===== src/rtl/video_pkg.sv =====
// Shared video pipeline types: OAM entry layout, sprite slot format and sizing constants.
package video_pkg;

  localparam int unsigned OAM_DEPTH = 64;
  localparam int unsigned MAX_SPR   = 4;
  localparam int unsigned SPR_H     = 16;
  localparam int unsigned ADDR_W    = $clog2(OAM_DEPTH);
  localparam int unsigned COORD_W   = 10;
  localparam int unsigned CNT_W     = $clog2(MAX_SPR + 1);

  typedef struct packed {
    logic               en;
    logic [COORD_W-1:0] x;
    logic [COORD_W-1:0] y;
    logic [7:0]         tile;
    logic               hflip;
    logic               vflip;
    logic               prio;
  } oam_entry_t;

  typedef struct packed {
    logic              valid;
    logic [1:0]        rsvd;
    logic [ADDR_W-1:0] idx;
  } slot_t;

  typedef enum logic [1:0] {
    ST_IDLE,
    ST_START,
    ST_SCAN,
    ST_DONE
  } state_e;

endpackage


===== src/rtl/sprite_line_prepare_if.sv =====
// OAM read port, line request and per-line sprite slot results.
interface sprite_line_prepare_if;
  import video_pkg::*;

  logic [31:0]                 oam_data;
  logic [COORD_W-1:0]          sx;
  logic [COORD_W-1:0]          sy;
  logic [ADDR_W-1:0]           oam_addr;
  slot_t [MAX_SPR-1:0]         BufferArray;
  logic                        line_prepeared;

  modport master (
    input  oam_data, sx, sy,
    output oam_addr, BufferArray, line_prepeared
  );

  modport slave (
    output oam_data, sx, sy,
    input  oam_addr, BufferArray, line_prepeared
  );

endinterface


===== src/rtl/sprite_line_prepare.sv =====
// Per-scanline sprite evaluator: scans OAM for line sy and buffers the first MAX_SPR
// sprites whose vertical span covers it, then raises line_prepeared.
module sprite_line_prepare
  import video_pkg::*;
(
  input  logic                  clk,
  input  logic                  reset,
  sprite_line_prepare_if.master bus
);

  localparam int unsigned SCAN_W = ADDR_W + 1;
  localparam int unsigned SEL_W  = $clog2(MAX_SPR);

  state_e              state_q, state_d;
  logic [COORD_W-1:0]  sy_q, sy_d;
  logic [ADDR_W-1:0]   oam_addr_q, oam_addr_d;
  logic [SCAN_W-1:0]   scan_q, scan_d;
  logic [CNT_W-1:0]    cnt_q, cnt_d;
  slot_t [MAX_SPR-1:0] slots_q, slots_d;
  logic                done_q, done_d;

  oam_entry_t          entry_c;
  logic [COORD_W:0]    diff_c;
  logic [ADDR_W-1:0]   eval_idx_c;
  logic                hit_c, eval_c, last_c, full_c, line_chg_c;
  logic                entry_unused;

  // scan_q counts presented addresses; data for address scan_q-1 is on oam_data now
  assign entry_c    = oam_entry_t'(bus.oam_data);
  assign diff_c     = {1'b0, sy_q} - {1'b0, entry_c.y};
  assign hit_c      = entry_c.en & ~diff_c[COORD_W] & (diff_c[COORD_W-1:0] < COORD_W'(SPR_H));
  assign eval_c     = (scan_q != '0);
  assign last_c     = (scan_q == SCAN_W'(OAM_DEPTH));
  assign full_c     = (cnt_q == CNT_W'(MAX_SPR - 1));
  assign line_chg_c = (bus.sy != sy_q);
  assign eval_idx_c = ADDR_W'(scan_q - SCAN_W'(1));

  assign entry_unused = ^{bus.sx, entry_c.x, entry_c.tile, entry_c.hflip, entry_c.vflip,
                          entry_c.prio};

  always_ff @(posedge clk) begin
    if (!reset) begin
      state_q <= ST_START;
    end else begin
      state_q <= state_d;
    end
  end

  always_ff @(posedge clk) begin
    if (!reset) begin
      sy_q       <= '0;
      oam_addr_q <= '0;
      scan_q     <= '0;
      cnt_q      <= '0;
      slots_q    <= '0;
      done_q     <= 1'b0;
    end else begin
      sy_q       <= sy_d;
      oam_addr_q <= oam_addr_d;
      scan_q     <= scan_d;
      cnt_q      <= cnt_d;
      slots_q    <= slots_d;
      done_q     <= done_d;
    end
  end

  // A line change during the scan restarts it so partial results are never flagged
  always_comb begin
    state_d = state_q;
    case (state_q)
      ST_IDLE:  if (line_chg_c) state_d = ST_START;
      ST_START: state_d = ST_SCAN;
      ST_SCAN: begin
        if (line_chg_c) begin
          state_d = ST_START;
        end else if (eval_c && ((hit_c && full_c) || last_c)) begin
          state_d = ST_DONE;
        end
      end
      ST_DONE:  state_d = ST_IDLE;
      default:  state_d = ST_IDLE;
    endcase
  end

  always_comb begin
    sy_d       = sy_q;
    oam_addr_d = oam_addr_q;
    scan_d     = scan_q;
    cnt_d      = cnt_q;
    slots_d    = slots_q;
    done_d     = done_q;
    case (state_q)
      ST_START: begin
        sy_d       = bus.sy;
        oam_addr_d = '0;
        scan_d     = '0;
        cnt_d      = '0;
        slots_d    = '0;
        done_d     = 1'b0;
      end
      ST_SCAN: begin
        if (!line_chg_c) begin
          scan_d = scan_q + SCAN_W'(1);
          if (oam_addr_q != ADDR_W'(OAM_DEPTH - 1)) begin
            oam_addr_d = oam_addr_q + ADDR_W'(1);
          end
          if (eval_c && hit_c) begin
            slots_d[cnt_q[SEL_W-1:0]] = '{valid: 1'b1, rsvd: 2'b00, idx: eval_idx_c};
            cnt_d = cnt_q + CNT_W'(1);
          end
        end
      end
      ST_DONE:  done_d = 1'b1;
      default:  ;
    endcase
  end

  assign bus.oam_addr       = oam_addr_q;
  assign bus.BufferArray    = slots_q;
  assign bus.line_prepeared = done_q;

endmodule


===== src/flat_wrapper.sv =====
// flat-port wrapper written by rule: the top's interface ports become plain ports
module sprite_line_prepare_flat import video_pkg::*;
  (clk, reset, bus_oam_data, bus_sx, bus_sy, bus_oam_addr, bus_BufferArray, bus_line_prepeared);
  sprite_line_prepare_if bus_i ();
  input  logic clk;
  input  logic reset;
  input wire logic [$bits(bus_i.oam_data)-1:0] bus_oam_data;
  input wire logic [$bits(bus_i.sx)-1:0] bus_sx;
  input wire logic [$bits(bus_i.sy)-1:0] bus_sy;
  output wire logic [$bits(bus_i.oam_addr)-1:0] bus_oam_addr;
  output wire logic [$bits(bus_i.BufferArray)-1:0] bus_BufferArray;
  output wire logic [$bits(bus_i.line_prepeared)-1:0] bus_line_prepeared;
  assign bus_i.oam_data = bus_oam_data;
  assign bus_i.sx = bus_sx;
  assign bus_i.sy = bus_sy;
  assign bus_oam_addr = bus_i.oam_addr;
  assign bus_BufferArray = bus_i.BufferArray;
  assign bus_line_prepeared = bus_i.line_prepeared;
  sprite_line_prepare u_core (.clk(clk), .reset(reset), .bus(bus_i));
endmodule

===== config.mk =====
export PLATFORM = asap7
export DESIGN_NAME = sprite_line_prepare_flat
export DESIGN_NICKNAME = d
export VERILOG_FILES = /design/src/rtl/video_pkg.sv /design/src/rtl/sprite_line_prepare_if.sv /design/src/rtl/sprite_line_prepare.sv /design/src/flat_wrapper.sv
export SDC_FILE = /design/constraint.sdc
export NUM_CORES = 1
export LEC_CHECK = 0
export BUFFER_PORTS_ARGS = -buffer_cell BUFx2_ASAP7_75t_R
export CELL_PAD_IN_SITES_DETAIL_PLACEMENT = 0
export CELL_PAD_IN_SITES_GLOBAL_PLACEMENT = 2
export CORE_UTILIZATION = 35
export CORNER = WC
export CTS_CLUSTER_SIZE = 28
export DETAILED_ROUTE_END_ITERATION = 16
export PLACE_DENSITY = 0.9
export SLEW_MARGIN = 25
export SYNTH_ARGS = -nofsm -noshare
export SYNTH_HDL_FRONTEND = slang
export SYNTH_SLANG_ARGS = --single-unit
export TNS_END_PERCENT = 5

===== constraint.sdc =====
# times in ps, capacitances in fF
create_clock -name clk -period 1330 [get_ports clk]
set_input_delay 0 -clock clk [delete_from_list [all_inputs] [get_ports clk]]
set_output_delay 0 -clock clk [all_outputs]
set_load 1 [all_outputs]

===== asap7_excerpts/config.mk =====
# Excerpt of asap7/config.mk
# The design's config.mk overrides what is set with ?=.
export DONT_USE_CELLS          = *x1p*_ASAP7* *xp*_ASAP7*
export DONT_USE_CELLS          += SDF* ICG*
export MIN_ROUTING_LAYER       ?= M2
export MIN_CLK_ROUTING_LAYER   ?= M4
export MAX_ROUTING_LAYER       ?= M7

===== asap7_excerpts/tech.lef =====
# Excerpt of asap7/lef/asap7_tech_1x_201209.lef
LAYER M1
  TYPE ROUTING ;
  DIRECTION VERTICAL ;
  PITCH 0.036 ;
  WIDTH 0.018 ;
END M1
LAYER M2
  TYPE ROUTING ;
  DIRECTION HORIZONTAL ;
  WIDTH 0.018 ;
  PITCH 0.045 0.036 ;
END M2
LAYER M3
  TYPE ROUTING ;
  DIRECTION VERTICAL ;
  PITCH 0.036 ;
  WIDTH 0.018 ;
END M3
LAYER M4
  TYPE ROUTING ;
  DIRECTION HORIZONTAL ;
  PITCH 0.048 ;
  WIDTH 0.024 ;
END M4
LAYER M5
  TYPE ROUTING ;
  DIRECTION VERTICAL ;
  PITCH 0.048 ;
  WIDTH 0.024 ;
END M5
LAYER M6
  TYPE ROUTING ;
  DIRECTION HORIZONTAL ;
  PITCH 0.064 ;
  WIDTH 0.032 ;
END M6
LAYER M7
  TYPE ROUTING ;
  DIRECTION VERTICAL ;
  PITCH 0.064 ;
  WIDTH 0.032 ;
  TYPE ROUTING ;
  DIRECTION VERTICAL ;
END M7
# Excerpt of asap7/lef/asap7sc7p5t_28_R_1x_220121a.lef
SITE asap7sc7p5t
  CLASS CORE ;
  SIZE 0.054 BY 0.270 ;
END asap7sc7p5t

===== asap7_excerpts/setRC.tcl =====
# Excerpt of asap7/setRC.tcl
# Resistance in kohm and capacitance in fF, per um of wire. Final timing uses extracted values instead.
set_layer_rc -layer M2 -resistance 4.62311E-02 -capacitance 1.84542E-01
set_layer_rc -layer M3 -resistance 3.63251E-02 -capacitance 1.53955E-01
set_layer_rc -layer M4 -resistance 2.03083E-02 -capacitance 1.89434E-01
set_layer_rc -layer M5 -resistance 1.93005E-02 -capacitance 1.71593E-01
set_layer_rc -layer M6 -resistance 1.18619E-02 -capacitance 1.76146E-01
set_layer_rc -layer M7 -resistance 1.25311E-02 -capacitance 1.47030E-01
set_wire_rc -signal -resistance 3.23151E-02 -capacitance 1.73323E-01
set_wire_rc -clock -resistance 5.13971E-02 -capacitance 1.44549E-01

===== asap7_excerpts/cells.lib =====
/* Excerpt of the cell library that the flow read, with its values unchanged. Cells: for some kinds
   of gate, the type with the most total area after synthesis (run 1). Some cells of the worst setup
   path after layout (run 1) are included. Some of that path's arcs have their delay table, in full.
   Where several tables fit an arc's edges, the slowest sets its delay; tables that set no delay on
   this path are left out. Further tables are examples, with their first few index points only.
   Units and nominal conditions, the same in each file, are given once. Everything else is left out.
   */
/* asap7/lib/NLDM/asap7sc7p5t_AO_RVT_SS_nldm_211120.lib.gz */
library (asap7sc7p5t_AO_RVT_SS_nldm_211120) {
  delay_model : table_lookup;
  capacitive_load_unit (1,ff);
  leakage_power_unit : "1pW";
  time_unit : "1ps";
  voltage_unit : "1V";
  nom_temperature : 100;
  nom_voltage : 0.63;
  operating_conditions (PVT_0P63V_100C) {
    process : 1;
    temperature : 100;
    voltage : 0.63;
  }
  lu_table_template (delay_template_7x7_x1) {
    variable_1 : input_net_transition;
    variable_2 : total_output_net_capacitance;
  }
  cell (AO221x1_ASAP7_75t_R) {
    area : 0.1458;
    pin (Y) {
      direction : output;
      function : "(A1 * A2) + (B1 * B2) + (C)";
      timing () {
        related_pin : "B2";
        timing_sense : positive_unate;
        timing_type : combinational;
        when : "(A1 * !A2 * B1 * !C)";
        cell_fall (delay_template_7x7_x1) {
          index_1 ("5, 10, 20, 40, 80, 160, 320");
          index_2 ("0.72, 1.44, 2.88, 5.76, 11.52, 23.04, 46.08");
          values ( \
            "42.0585, 47.5843, 56.6553, 72.2076, 100.883, 156.88, 268.359", \
            "43.2921, 48.7795, 57.8064, 73.4063, 102.088, 158.085, 269.523", \
            "45.54, 51.0851, 60.1481, 75.7065, 104.389, 160.391, 271.875", \
            "51.1972, 56.6679, 65.7959, 81.328, 110.071, 166.089, 277.475", \
            "60.9836, 66.6007, 75.6949, 91.3767, 120.084, 176.087, 287.57", \
            "74.1044, 80.0071, 89.4116, 105.432, 134.682, 190.893, 302.338", \
            "91.331, 97.6809, 107.542, 123.858, 153.166, 209.675, 321.967" \
          );
        }
      }
    }
    pin (A1) {
      direction : input;
      capacitance : 0.437155;
    }
    pin (A2) {
      direction : input;
      capacitance : 0.404668;
    }
    pin (B1) {
      direction : input;
      capacitance : 0.483656;
    }
    pin (B2) {
      direction : input;
      capacitance : 0.451061;
    }
    pin (C) {
      direction : input;
      capacitance : 0.447895;
    }
  }
  cell (AO32x1_ASAP7_75t_R) {
    area : 0.11664;
    leakage_power () {
      value : 1602.66;
    }
    pin (Y) {
      direction : output;
      function : "(A1 * A2 * A3) + (B1 * B2)";
    }
    pin (A1) {
      direction : input;
      capacitance : 0.466978;
    }
    pin (A2) {
      direction : input;
      capacitance : 0.382854;
    }
    pin (A3) {
      direction : input;
      capacitance : 0.431154;
    }
    pin (B1) {
      direction : input;
      capacitance : 0.415392;
    }
    pin (B2) {
      direction : input;
      capacitance : 0.373094;
    }
  }
}
/* asap7/lib/NLDM/asap7sc7p5t_OA_RVT_SS_nldm_211120.lib.gz */
library (asap7sc7p5t_OA_RVT_SS_nldm_211120) {
  lu_table_template (delay_template_7x7_x1) {
    variable_1 : input_net_transition;
    variable_2 : total_output_net_capacitance;
  }
  cell (OA31x2_ASAP7_75t_R) {
    area : 0.2187;
    pin (Y) {
      direction : output;
      function : "(A1 * B1) + (A2 * B1) + (A3 * B1)";
      timing () {
        related_pin : "A2";
        timing_sense : positive_unate;
        timing_type : combinational;
        cell_fall (delay_template_7x7_x1) {
          index_1 ("5, 10, 20, 40, 80, 160, 320");
          index_2 ("1.44, 2.88, 5.76, 11.52, 23.04, 46.08, 92.16");
          values ( \
            "36.4971, 41.8951, 50.7156, 65.9421, 94.4076, 150.358, 261.91", \
            "37.677, 43.094, 51.9225, 67.1494, 95.6223, 151.575, 263.133", \
            "39.9509, 45.3691, 54.1777, 69.4179, 97.8967, 153.858, 265.416", \
            "44.241, 49.5904, 58.3991, 73.6599, 102.137, 158.083, 269.643", \
            "51.0104, 56.6557, 65.7931, 81.2652, 109.795, 165.732, 277.279", \
            "59.7797, 65.7743, 75.1446, 91.155, 120.14, 176.115, 287.692", \
            "69.9285, 76.5017, 86.6321, 102.922, 132.04, 187.979, 299.931" \
          );
        }
      }
    }
    pin (A1) {
      direction : input;
      capacitance : 0.82115;
    }
    pin (A2) {
      direction : input;
      capacitance : 0.825409;
    }
    pin (A3) {
      direction : input;
      capacitance : 1.00409;
    }
    pin (B1) {
      direction : input;
      capacitance : 0.466158;
    }
  }
}
/* asap7/lib/NLDM/asap7sc7p5t_SEQ_RVT_SS_nldm_220123.lib */
library (asap7sc7p5t_SEQ_RVT_SS_nldm_220123) {
  power_lut_template (passive_power_template_7x1) {
    variable_1 : input_transition_time;
  }
  cell (DFFHQNx1_ASAP7_75t_R) {
    area : 0.2916;
    leakage_power () {
      value : 3148.24;
    }
    pin (QN) {
      direction : output;
      function : "IQN";
    }
    pin (CLK) {
      direction : input;
      capacitance : 0.446638;
      internal_power () {
        when : "(!D * !QN)";
        fall_power (passive_power_template_7x1) {
          index_1 ("5, 10");
          values ( \
            "0.451302, 0.449199" \
          );
        }
      }
    }
    pin (D) {
      direction : input;
      capacitance : 0.524726;
    }
    ff (IQN,IQNN) {
      clocked_on : "CLK";
      next_state : "!D";
    }
  }
}
/* asap7/lib/NLDM/asap7sc7p5t_SIMPLE_RVT_SS_nldm_211120.lib.gz */
library (asap7sc7p5t_SIMPLE_RVT_SS_nldm_211120) {
  lu_table_template (delay_template_7x7_x1) {
    variable_1 : input_net_transition;
    variable_2 : total_output_net_capacitance;
  }
  cell (NAND2x1_ASAP7_75t_R) {
    area : 0.08748;
    leakage_power () {
      value : 1019.9;
    }
    pin (Y) {
      direction : output;
      function : "(!A) + (!B)";
    }
    pin (A) {
      direction : input;
      capacitance : 0.924899;
    }
    pin (B) {
      direction : input;
      capacitance : 0.924444;
    }
  }
  cell (OR5x1_ASAP7_75t_R) {
    area : 0.11664;
    pin (Y) {
      direction : output;
      function : "(A) + (B) + (C) + (D) + (E)";
      timing () {
        related_pin : "C";
        timing_sense : positive_unate;
        timing_type : combinational;
        cell_fall (delay_template_7x7_x1) {
          index_1 ("5, 10, 20, 40, 80, 160, 320");
          index_2 ("0.72, 1.44, 2.88, 5.76, 11.52, 23.04, 46.08");
          values ( \
            "67.2311, 74.3255, 85.5181, 103.583, 134.48, 191.606, 303.324", \
            "68.2751, 75.3588, 86.5638, 104.606, 135.54, 192.641, 304.344", \
            "70.1291, 77.1945, 88.3659, 106.487, 137.389, 194.478, 306.2", \
            "73.5133, 80.5999, 91.7795, 109.844, 140.758, 197.896, 309.604", \
            "80.0134, 87.1486, 98.3086, 116.329, 147.309, 204.452, 316.158", \
            "89.2119, 96.6654, 108.36, 126.848, 158.507, 215.865, 327.598", \
            "103.04, 110.902, 123.088, 142.452, 174.522, 232.659, 344.902" \
          );
        }
      }
    }
    pin (A) {
      direction : input;
      capacitance : 0.483058;
    }
    pin (B) {
      direction : input;
      capacitance : 0.434739;
    }
    pin (C) {
      direction : input;
      capacitance : 0.433194;
    }
    pin (D) {
      direction : input;
      capacitance : 0.434474;
    }
    pin (E) {
      direction : input;
      capacitance : 0.47167;
    }
  }
  cell (XNOR2x2_ASAP7_75t_R) {
    area : 0.16038;
    leakage_power () {
      value : 3279.96;
    }
    pin (Y) {
      direction : output;
      function : "(A * B) + (!A * !B)";
    }
    pin (A) {
      direction : input;
      capacitance : 0.902191;
    }
    pin (B) {
      direction : input;
      capacitance : 0.858791;
    }
  }
}

# [Cells and area after synthesis (run 1), for the excerpt's cell types]
[synth_cells_by_type] cell="DFFHQNx1" count=57 total_area_um2=16.621
[synth_cells_by_type] cell="NAND2x1" count=34 total_area_um2=2.974
[synth_cells_by_type] cell="XNOR2x2" count=17 total_area_um2=2.726
[synth_cells_by_type] cell="AO32x1" count=23 total_area_um2=2.683
[synth_cells_by_type] cell="AO221x1" count=5 total_area_um2=0.729
[synth_cells_by_type] cell="OA31x2" count=1 total_area_um2=0.219
[synth_cells_by_type] cell="OR5x1" count=1 total_area_um2=0.117
[synth_cells_by_type] cell="other types (33)" count=273 total_area_um2=25.471
[synth_cells_by_type] cell="total" count=411 total_area_um2=51.540

# [Slew, load and delay along the final worst setup path (run 1)]
# With extracted wires. A load is pins plus wire; the timer also models wire resistance, so a delay can differ from the table's value at that load.
[layout_path_start] kind="register to register" launch_clock_arrival_ps=88.5
[layout_arcs] cell="DFFHQNx1" arc="CLK->QN" edges="rise->fall" input_wire_delay_ps=0.0 in_slew_ps=31.0 fanout=5 load_fF=4.60 cell_delay_ps=110.8 out_arrival_ps=199.3
[layout_arcs] cell="OA211x2" arc="C->Y" edges="fall->fall" input_wire_delay_ps=0.3 in_slew_ps=74.2 fanout=2 load_fF=1.22 cell_delay_ps=79.6 out_arrival_ps=279.2
[layout_arcs] cell="OR4x1" arc="B->Y" edges="fall->fall" input_wire_delay_ps=0.1 in_slew_ps=23.1 fanout=5 load_fF=4.20 cell_delay_ps=80.4 out_arrival_ps=359.7
[layout_arcs] cell="AO221x1" arc="B2->Y" edges="fall->fall" input_wire_delay_ps=1.0 in_slew_ps=60.0 fanout=6 load_fF=4.83 cell_delay_ps=81.0 out_arrival_ps=441.7
[layout_arcs] cell="AO221x1" arc="B2->Y" edges="fall->fall" input_wire_delay_ps=0.1 in_slew_ps=62.4 fanout=1 load_fF=0.67 cell_delay_ps=56.2 out_arrival_ps=498.0
[layout_arcs] cell="OR5x1" arc="C->Y" edges="fall->fall" input_wire_delay_ps=0.1 in_slew_ps=19.1 fanout=1 load_fF=1.19 cell_delay_ps=74.5 out_arrival_ps=572.6
[layout_arcs] cell="OA31x2" arc="A2->Y" edges="fall->fall" input_wire_delay_ps=0.2 in_slew_ps=31.1 fanout=6 load_fF=4.16 cell_delay_ps=51.4 out_arrival_ps=624.1
[layout_arcs] cell="AO21x2" arc="B->Y" edges="fall->fall" input_wire_delay_ps=0.3 in_slew_ps=35.4 fanout=9 load_fF=5.32 cell_delay_ps=58.1 out_arrival_ps=682.5
[layout_arcs] cell="AO33x2" arc="A3->Y" edges="fall->fall" input_wire_delay_ps=0.6 in_slew_ps=38.6 fanout=1 load_fF=0.56 cell_delay_ps=67.7 out_arrival_ps=750.8
[layout_capture] arrival_ps=750.8 t_required_ps=1413.1 slack_ps=662.2

==> results of run 1 <==
[metal layers]
layer  routed length, um  vias up
M1                     -     1448
M2                   391     1867
M3                   417      185
M4                    85       28
M5                    19        0
M6                     0        0
M7                     0        -
[power by group through the flow]
stage                     Combinational (mW)  Clock [mW]  Sequential (mW)
after floorplan                       0.0190           0           0.0434
after global placement                0.0194           0           0.0443
after detailed placement              0.0196           0           0.0443
after CTS                             0.0205      0.0330           0.0428
after global routing                  0.0215      0.0346           0.0429
final                                 0.0204      0.0327           0.0428
[stage by stage]
stage / power, mW / utilization / instance area, um2
2_1_floorplan: 0.06242 / - / 51.85
5_1_grt: 0.09899 / 0.3968 / 57.02
6_report: 0.09594 / 0.3968 / 57.02
3_3_place_gp: 0.06370 / 0.3738 / 53.71
3_5_place_dp: 0.06391 / 0.3738 / 53.71
4_1_cts: 0.09626 / 0.3968 / 57.02
[critical path: stages, from the launching register on]
cell,delay [ps]
DFFHQNx1,111
OA211x2,80
OR4x1,80
AO221x1,81
AO221x1,56
OR5x1,74
OA31x2,51
AO21x2,58
AO33x2,68
[worst max-delay path by stage]
stage                                startpoint                                 endpoint  slack (ps)  cells after the start
finish              u_core.sy_q[0]$_SDFFE_PN0P_  u_core.bus.BufferArray[27]$_SDFFE_PN0P_         662                      8
global route        u_core.sy_q[0]$_SDFFE_PN0P_   u_core.bus.BufferArray[0]$_SDFFE_PN0P_         638                      8
CTS                 u_core.sy_q[0]$_SDFFE_PN0P_  u_core.bus.BufferArray[27]$_SDFFE_PN0P_         662                      8
detailed placement  u_core.sy_q[0]$_SDFFE_PN0P_   u_core.bus.BufferArray[1]$_SDFFE_PN0P_         665                      8
global placement    u_core.sy_q[0]$_SDFFE_PN0P_  u_core.bus.BufferArray[28]$_SDFFE_PN0P_         666                      8
floorplan           u_core.sy_q[0]$_SDFFE_PN0P_  u_core.bus.BufferArray[28]$_SDFFE_PN0P_         687                     10
[flip-flops by register name (all words and copies together), names as in the netlist]
signal,flops
u_core.bus.BufferArray,28
u_core.sy_q,10
u_core.scan_q,7
u_core.bus.oam_addr,6
u_core.cnt_q,3
u_core.state_q,2
u_core.bus.line_prepeared,1
[cell usage in the layout, fill, tap and decap left out, types with 4 or more instances in the layout]
cell,instances
BUFx2,80
DFFHQNx1,57
INVx1,45
NAND2x1,34
AO32x1,23
AND2x2,22
AND3x1,18
XNOR2x2,17
OA211x2,16
XOR2x2,12
OR2x2,10
NOR2x1,10
BUFx4,9
OA21x2,8
AOI21x1,8
TIELOx1,8
OR4x1,7
AND4x1,7
AO21x1,7
OR3x1,6
OAI21x1,6
AO221x1,5
OA22x2,4
AO21x2,4
AO22x1,4
[cells by family (layout without fill, tap and decap cells)]
group | Yosys count | after routing | synth area share
DFF | 57 | 57 | 0.3225
xor gates and xnor gates | 30 | 30 | 0.09364
adders and majority gates | 2 | 2 | 0.005092
buffers and inverters | 107 | 140 | 0.1352
other | 1 | 8 | 0.0008487
and+or+nand+nor | 119 | 119 | 0.2156
AOI/OAI and AO/OA | 95 | 95 | 0.2272
[timing repair]
| action | in CTS | in global routing |
|---|---|---|
| setup buffers | 0 | 0 |
| hold endpoints to repair | 20 | 0 |
| hold buffers | 21 | 0 |
| setup endpoints to repair | 0 | 0 |
[final cells by class]
cell class	count	share of cell area
multi-input combinational	246	0.4894
sequential	57	0.2915
timing repair buffer	80	0.1023
tap	88	0.04500
inverter	45	0.03452
clock buffer	12	0.02685
tie	8	0.006137
clock inverter	3	0.004347
==> results.md, run 1 <==
- Post-DP HPWL: just over 700 um
- Cell Rows: 44
- GPL Wtd Cong: approximately 0.53
- Final wirelength: 913 um
- Drt wl/cell: 1.694 um
- Hold Path Class: in -> reg
- Share of the synthesized area in the top cell type: 0.3225
- Sequential share of power: 0.446
- Synth async-reset ratio: 0
- Routing usage on M3: 0.1043
- Fraction of layout cells with a size suffix above 1: 0.4346
- Largest area contributor in the netlist: DFFHQNx1
- GRT Total Usage: 0.05681
- CTS tree: done
- Mapped cell area: slightly above 50 um2
- First-pass GRT wire length: ~1500 um
- CP Class: reg -> reg
- CP required: 1413 ps
- R2r endpoint: u_core.bus.BufferArray[27]$_SDFFE_PN0P_
- Setup ws final: between 600 and 700 ps
- Starting density of the core: 0.3587
- Hold EP: u_core.scan_q[4]$_SDFFE_PN0P_
- Finished Layout Cells: between 500 and 600
- Seq cells post-synth: 57
- Cell count after placement: 503
- Clock sinks: 57
- Hold path startpoint: reset
- Setup TNS: 0 ps
- # DRC: 0
- Fillers: 699
- Final net count: approximately 500
- Leakage: 689.9 nW
- Synth Area per Inst: 0.1254 um2
- Clk pwr share: 0.341
- Worst-margin pin slew: about 170 ps
- Setup-failing EPs final: 0
- Outcome: finished, final reports clean
- R2R setup slack: 662 ps
- Post-synth top flop: DFFHQNx1
- Max Fclk: ~1500 MHz
- Core Box Area: 143.7 um2
- Iter 0 DRT Violations: between 70 and 80
- Arrival @ worst endpoint: approximately 750 ps
- Post-synth cell types: 40
- Vias in the first global route: roughly 3200
- Int Power: about 70 uW
- Drt pass-1 iters: 2
- Gr ovfl total: 0
- Pre-CTS WS: about 670 ps
- Most frequent cell after synthesis: DFFHQNx1
- Setup Skew: roughly 5.5 ps
- Die ar.: 199.8 um2
- Critical path endpoint category: flip-flop
- Cts repair resizes: 0
- Die Width: roughly 14 um
- Max_slew headroom: 0.4619
- Switch Pwr: approximately 26 uW
- CP Launch Type: flip-flop
- Grt M2 use: 0.1349
- Sw Ratio: 0.2735
- WHS Path Cells: 3
- Reg-to-reg startpoint: u_core.sy_q[0]$_SDFFE_PN0P_
- Clock period minus worst slack: 667.8 ps
- IO buf count: 57
- Pin count of the biggest net entering global routing: 42
- Slew Limit Fails: 0
- Area added between synthesis and finish: 10.64%
- Max-Cap Viols: 0
- Worst-path fanout max: 9
- Synth top area cells: DFFHQNx1, NAND2x1, XNOR2x2
- Die Span Y: 14.13 um
- Post-synthesis sequential area ratio: 0.3225
- Clock slew at reported path FFs: roughly 31 ps
- Diode count: 0
- Fin Hold WS: between 7 and 8 ps
- Top cells by count, synth: DFFHQNx1, INVx1, BUFx2
- Ratio of final minimum period to clock period: 0.5021
- PD cells: 1683 nW/um2
- Reg2reg path depth: 8
- IO Count: just under 100
- Busiest grt layer: M2
- Register area: between 15 and 20 um2
- Unrepaired setup endpoints after global routing: false
- Ys Warns: 1
- CTS Buf Count: 9
- Multi-input gate area: 27.91 um2
- Root Buffer Master: BUFx4
- Vias: 3528
- Logic pwr share: 0.213
- Final hold vios: 0
- Worst skew pair latency: slightly below 90 ps
- Clock buffer depth: 2
- M4 Use GR: 0.02631
- Routed Antenna Nets: 0
- Htree depth: 3
- Peak supply drop: between 0.4 and 0.5 mV
- Post-Syn Instances: about 410
- Drt via density: 6.545
Note: power is estimated with default switching activity, not from simulation.
==> run 2, diff against run 1 <==
--- a/config.mk
+++ b/config.mk
@@ -8,11 +8,11 @@
 export BUFFER_PORTS_ARGS = -buffer_cell BUFx2_ASAP7_75t_R
 export CELL_PAD_IN_SITES_DETAIL_PLACEMENT = 0
 export CELL_PAD_IN_SITES_GLOBAL_PLACEMENT = 2
-export CORE_UTILIZATION = 35
+export CORE_UTILIZATION = 34
 export CORNER = WC
 export CTS_CLUSTER_SIZE = 28
 export DETAILED_ROUTE_END_ITERATION = 16
-export PLACE_DENSITY = 0.9
+export PLACE_DENSITY = 0.88
 export SLEW_MARGIN = 25
 export SYNTH_ARGS = -nofsm -noshare
 export SYNTH_HDL_FRONTEND = slang
==> constraint.sdc (replaced) <==
# times in ps, capacitances in fF
create_clock -name clk -period 620 [get_ports clk]
set_input_delay 0 -clock clk [delete_from_list [all_inputs] [get_ports clk]]
set_output_delay 0 -clock clk [all_outputs]
set_load 1 [all_outputs]
==> results.md, run 2 (synthesis results as in run 1) <==
- Outcome: finished, final reports clean
- CP required: roughly 690 ps
- Setup TNS: 0 ps
- Hold Path Class: in -> reg
- Clock period minus worst slack: 604.0 ps
- Worst-margin pin slew: just under 200 ps
- Final net count: ~520
- Clock buffer depth: 2
- Vias in the first global route: roughly 3400
- Final hold vios: 0
- Gr ovfl total: 0
- Register area: between 15 and 20 um2
- Switch Pwr: 59.95 uW
- Unrepaired setup endpoints after global routing: false
- Post-DP HPWL: 742.6 um
- Fillers: between 700 and 800
- Drt wl/cell: between 1.5 and 2 um
- Final Cell Area: 58.73 um2
- Area added between synthesis and finish: 13.95%
- Placed inst area: approximately 55 um2
- Starting density of the core: 0.3461
- Pin count of the biggest net entering global routing: between 40 and 50
- Final wirelength: between 900 and 1000 um
- Setup ws final: 15.95 ps
- IO Count: 97
- Core Box Area: approximately 150 um2
- Peak supply drop: approximately 1.3 mV
- Root Buffer Master: BUFx4
- Clock sinks: 57
- Die Width: between 10 and 15 um
- Diode count: 0
- Critical path's top delay family: simple AND/OR/NAND/NOR gates
- CP max stage cell: DFFHQNx1
- Max FFs per register: 28
- Logic pwr share: 0.216
- # DRC: 0
- Sw Ratio: 0.2783
- Clock slew at reported path FFs: roughly 33 ps
- Buffers and inverters on the worst path: 0
- Routed Antenna Nets: 0
- Cell count after placement: 519
- Critical path cell sequence: XNOR2x2 -> OR4x1 -> AO221x2 -> AOI221x1 -> AND5x1 -> AND5x2 -> AND3x2 -> AO32x1
- Pre-CTS WS: 12.77 ps
- Die Span Y: 14.31 um
- Most frequent cells in the layout: BUFx2, DFFHQNx1, INVx1, NAND2x1, AO32x1
- Htree depth: 3
- Iter 0 DRT Violations: 120
- Multi-input gate area: about 28 um2
- Fin Hold WS: 7.618 ps
- R2R setup slack: between 15 and 20 ps
- Drt pass-1 iters: 3
- Worst skew pair latency: 91 ps
- IO buf count: 57
- Vias: 3672
- Leakage: 721.6 nW
- Ratio of final minimum period to clock period: 0.9743
- CP Launch Type: flip-flop
- Max stage delay on crit path: around 100 ps
- Max_slew headroom: 0.3960
- CP Class: reg -> reg
- Total power: 215.4 uW
- Sequential share of power: 0.419
- Drt via density: around 6.6
- Max Fclk: between 1500 and 2000 MHz
- Max-Cap Viols: 0
- Commonest non-fill, non-tap cell in the layout: BUFx2
- Arrival @ worst endpoint: 673 ps
- Worst-path fanout max: 7
- Die ar.: 204.8 um2
- Clk pwr share: 0.364
- GPL Wtd Cong: about 0.54
- GRT Total Usage: 0.05851
- Fraction of layout cells with a size suffix above 1: 0.4625
- First-pass GRT wire length: 1582 um
- Finished Layout Cells: ~560
- Cell Rows: 45
- Int Power: roughly 150 uW
- CTS tree: done
- Setup Skew: approximately 6.4 ps
- Final core occ: 0.3943
- Slew Limit Fails: 0
- CTS Buf Count: 9
- PD cells: between 3000 and 4000 nW/um2
- Critical path endpoint category: flip-flop
- Setup-failing EPs final: 0
-- run 2: layout make-up --
cell class                 instances  area share
multi-input combinational        247      0.4814
sequential                        57      0.2830
timing repair buffer              94      0.1167
tap                               90     0.04469
inverter                          45     0.03352
clock buffer                      12     0.02855
clock inverter                     4    0.006207
tie                                8    0.005958
-- run 2: final timing paths --
check	from	end	depth (start not counted)
max	u_core.sy_q[2]$_SDFFE_PN0P_	u_core.bus.BufferArray[13]$_SDFFE_PN0P_	8
min	reset	u_core.scan_q[4]$_SDFFE_PN0P_	2
max reg2reg	u_core.sy_q[2]$_SDFFE_PN0P_	u_core.bus.BufferArray[13]$_SDFFE_PN0P_	8
min reg2reg	u_core.bus.oam_addr[5]$_SDFFE_PN0P_	u_core.bus.oam_addr[5]$_SDFFE_PN0P_	1
-- run 2: power by group through the flow --
stage               logic, mW  registers, mW  clock network [mW]
floorplan              0.0402         0.0929                   0
global placement       0.0441         0.0937                   0
detailed placement     0.0445         0.0937                   0
CTS                    0.0462         0.0904              0.0795
global route           0.0491         0.0906              0.0824
finish                 0.0466         0.0904              0.0784
-- run 2: what timing repair did --
item,4_1_cts,5_1_grt
setup endpoints to repair,0,15
gates resized for setup,0,1
endpoints found under the hold margin,10,0
hold buffers,20,0
setup buffers,0,1
-- run 2: per-layer routing --
metal / global-route usage / routed length (um)
M7: 0 / 0
M6: 0 / 0
M5: 0.01455 / 26
M4: 0.02562 / 72
M3: 0.1146 / 471
M2: 0.1300 / 406
==> run 3, diff against run 2 <==
--- a/config.mk
+++ b/config.mk
@@ -5,14 +5,15 @@
 export SDC_FILE = /design/constraint.sdc
 export NUM_CORES = 1
 export LEC_CHECK = 0
-export BUFFER_PORTS_ARGS = -buffer_cell BUFx2_ASAP7_75t_R
 export CELL_PAD_IN_SITES_DETAIL_PLACEMENT = 0
 export CELL_PAD_IN_SITES_GLOBAL_PLACEMENT = 2
-export CORE_UTILIZATION = 34
+export CORE_MARGIN = 1.2
+export CORE_UTILIZATION = 40
 export CORNER = WC
 export CTS_CLUSTER_SIZE = 28
 export DETAILED_ROUTE_END_ITERATION = 16
-export PLACE_DENSITY = 0.88
+export DONT_BUFFER_PORTS = 1
+export PLACE_DENSITY = 0.89
 export SLEW_MARGIN = 25
 export SYNTH_ARGS = -nofsm -noshare
 export SYNTH_HDL_FRONTEND = slang
==> results.md, run 3 (synthesis results as in run 1) <==
- Outcome: finished, final reports clean
- Clock buffer depth: 2
- R2R setup slack: roughly 16 ps
- Diode count: 0
- Final net count: roughly 470
- Clock period minus worst slack: between 600 and 700 ps
- IO buf count: 0
- Htree depth: 3
- R2r endpoint: u_core.bus.BufferArray[27]$_SDFFE_PN0P_
- Setup ws final: around 16 ps
- Starting density of the core: 0.4125
- IO Count: 97
- CTS tree: done
- Pre-CTS WS: ~14 ps
- Critical path endpoint category: flip-flop
- Arrival @ worst endpoint: ~690 ps
- Core Box Area: about 120 um2
- Final core occ: 0.4458
- M3 WL: 475 um
- DRT M2 WL: roughly 380 um
- Post-DP HPWL: 727.9 um
- Hold EP: u_core.state_q[0]$_SDFFE_PN1P_
- Most frequent cells in the layout: DFFHQNx1, BUFx2, INVx1, NAND2x1, AO32x1
- Vias: 3525
- Commonest non-fill, non-tap cell in the layout: DFFHQNx1
- Clock slew at reported path FFs: between 30 and 40 ps
- Max-Cap Viols: 0
- Peak supply drop: about 2.2 mV
- Setup-failing EPs final: 0
- CP Class: reg -> reg
- Final wirelength: 1003 um
- Die Width: roughly 14 um
- GPL Wtd Cong: between 0.5 and 0.6
- Area added between synthesis and finish: 8.063%
- Max FFs per register: 28
- Drt pass-1 iters: 3
- CP required: between 700 and 800 ps
- Reg2reg path depth: 8
- CP Launch Type: flip-flop
- Routed Antenna Nets: 0
- Setup Skew: 5.544 ps
- Clock sinks: between 50 and 60
- Root Buffer Master: BUFx4
- DR WL M4: 110 um
- Slew Limit Fails: 0
- Gr ovfl total: 0
- Final hold vios: 0
- Ratio of final minimum period to clock period: 0.9741
- Die Span Y: 13.75 um
- Pin count of the biggest net entering global routing: 60
- # DRC: 0
- Worst-margin pin slew: between 100 and 150 ps
- GRT Total Usage: 0.06440
- Worst-path fanout max: 9
- Hold path startpoint: bus_sy[0]
- Hold Path Class: in -> reg
- Vias in the first global route: 3242
- Die ar.: between 150 and 200 um2
- Final Cell Area: 55.70 um2
- CTS Buf Count: 9
- WHS Path Cells: 5
- Iter 0 DRT Violations: between 70 and 80
- Drt via density: approximately 7
- Max_slew headroom: 0.5689
- Leakage: between 600 and 700 nW
- Cell Rows: 41
- First-pass GRT wire length: between 1500 and 2000 um
- Drt wl/cell: 1.986 um
- Worst skew pair latency: 90 ps
- Placed inst area: 50.52 um2
- Fin Hold WS: 3.390 ps
- PD cells: approximately 4100 nW/um2
- Max Fclk: roughly 1700 MHz
- Fraction of layout cells with a size suffix above 1: 0.4090
- Reg-to-reg startpoint: u_core.sy_q[2]$_SDFFE_PN0P_
- Setup TNS: 0 ps
-- run 3: final cells by class --
cell class              count  area (um2)
fillers                   635       69.24
multi-input cells         246       28.18
flip-flops and latches     57       16.62
repair buffers             51       3.791
well taps                  82       2.391
clock buffers              13       2.114
inverters                  45       1.968
tie cells                   8      0.3499
clock inverters             3      0.2770
-- run 3: critical path: stages (launching register included) --
cell and delay (ps):
DFFHQNx1 98, XNOR2x2 61, OR4x1 71, AO221x2 73, AO221x1 50, OR5x1 65, OA31x2 51, AO21x2 59
AO33x2 68
-- run 3: how the worst max path moves through the flow --
| stage | start | slack, ps | cells past startpoint | endpoint |
|---|---|---|---|---|
| floorplan | u_core.sy_q[0]$_SDFFE_PN0P_ | -2 | 10 | u_core.bus.BufferArray[18]$_SDFFE_PN0P_ |
| global placement | u_core.sy_q[3]$_SDFFE_PN0P_ | 18 | 8 | u_core.bus.BufferArray[27]$_SDFFE_PN0P_ |
| detailed placement | u_core.sy_q[3]$_SDFFE_PN0P_ | 14 | 8 | u_core.bus.BufferArray[27]$_SDFFE_PN0P_ |
| CTS | u_core.sy_q[3]$_SDFFE_PN0P_ | 8 | 8 | u_core.bus.BufferArray[27]$_SDFFE_PN0P_ |
| global route | u_core.sy_q[4]$_SDFFE_PN0P_ | -1 | 8 | u_core.bus.BufferArray[27]$_SDFFE_PN0P_ |
| finish | u_core.sy_q[2]$_SDFFE_PN0P_ | 16 | 8 | u_core.bus.BufferArray[27]$_SDFFE_PN0P_ |
-- run 3: per-stage QoR --
step           total power, mW  instances
6_report                0.2257        505
5_1_grt                 0.2315        505
4_1_cts                 0.2262        504
3_5_place_dp            0.1333        452
3_3_place_gp            0.1329        452
2_1_floorplan           0.1332        418
-- run 3: power breakdown --
part           internal [mW]  switching [mW]
Sequential            0.0877         0.00236
Clock                 0.0553          0.0348
Combinational         0.0234          0.0214
Total                  0.166          0.0585
-- run 3: routing by layer --
| layer | track usage | vias up | part of all wire |
|---|---|---|---|
| M1 | - | 1391 | - |
| M2 | 0.1376 | 1888 | 0.38 |
| M3 | 0.1270 | 198 | 0.47 |
| M4 | 0.03188 | 48 | 0.11 |
| M5 | 0.01817 | 0 | 0.035 |
| M6 | 0 | 0 | 0 |
| M7 | 0 | - | 0 |
-- run 3: timing repair --
action                                  in CTS  in global routing
setup buffers                                0                  1
hold buffers                                36                  0
endpoints found under the setup margin       0                  2
endpoints found under the hold margin       57                  0
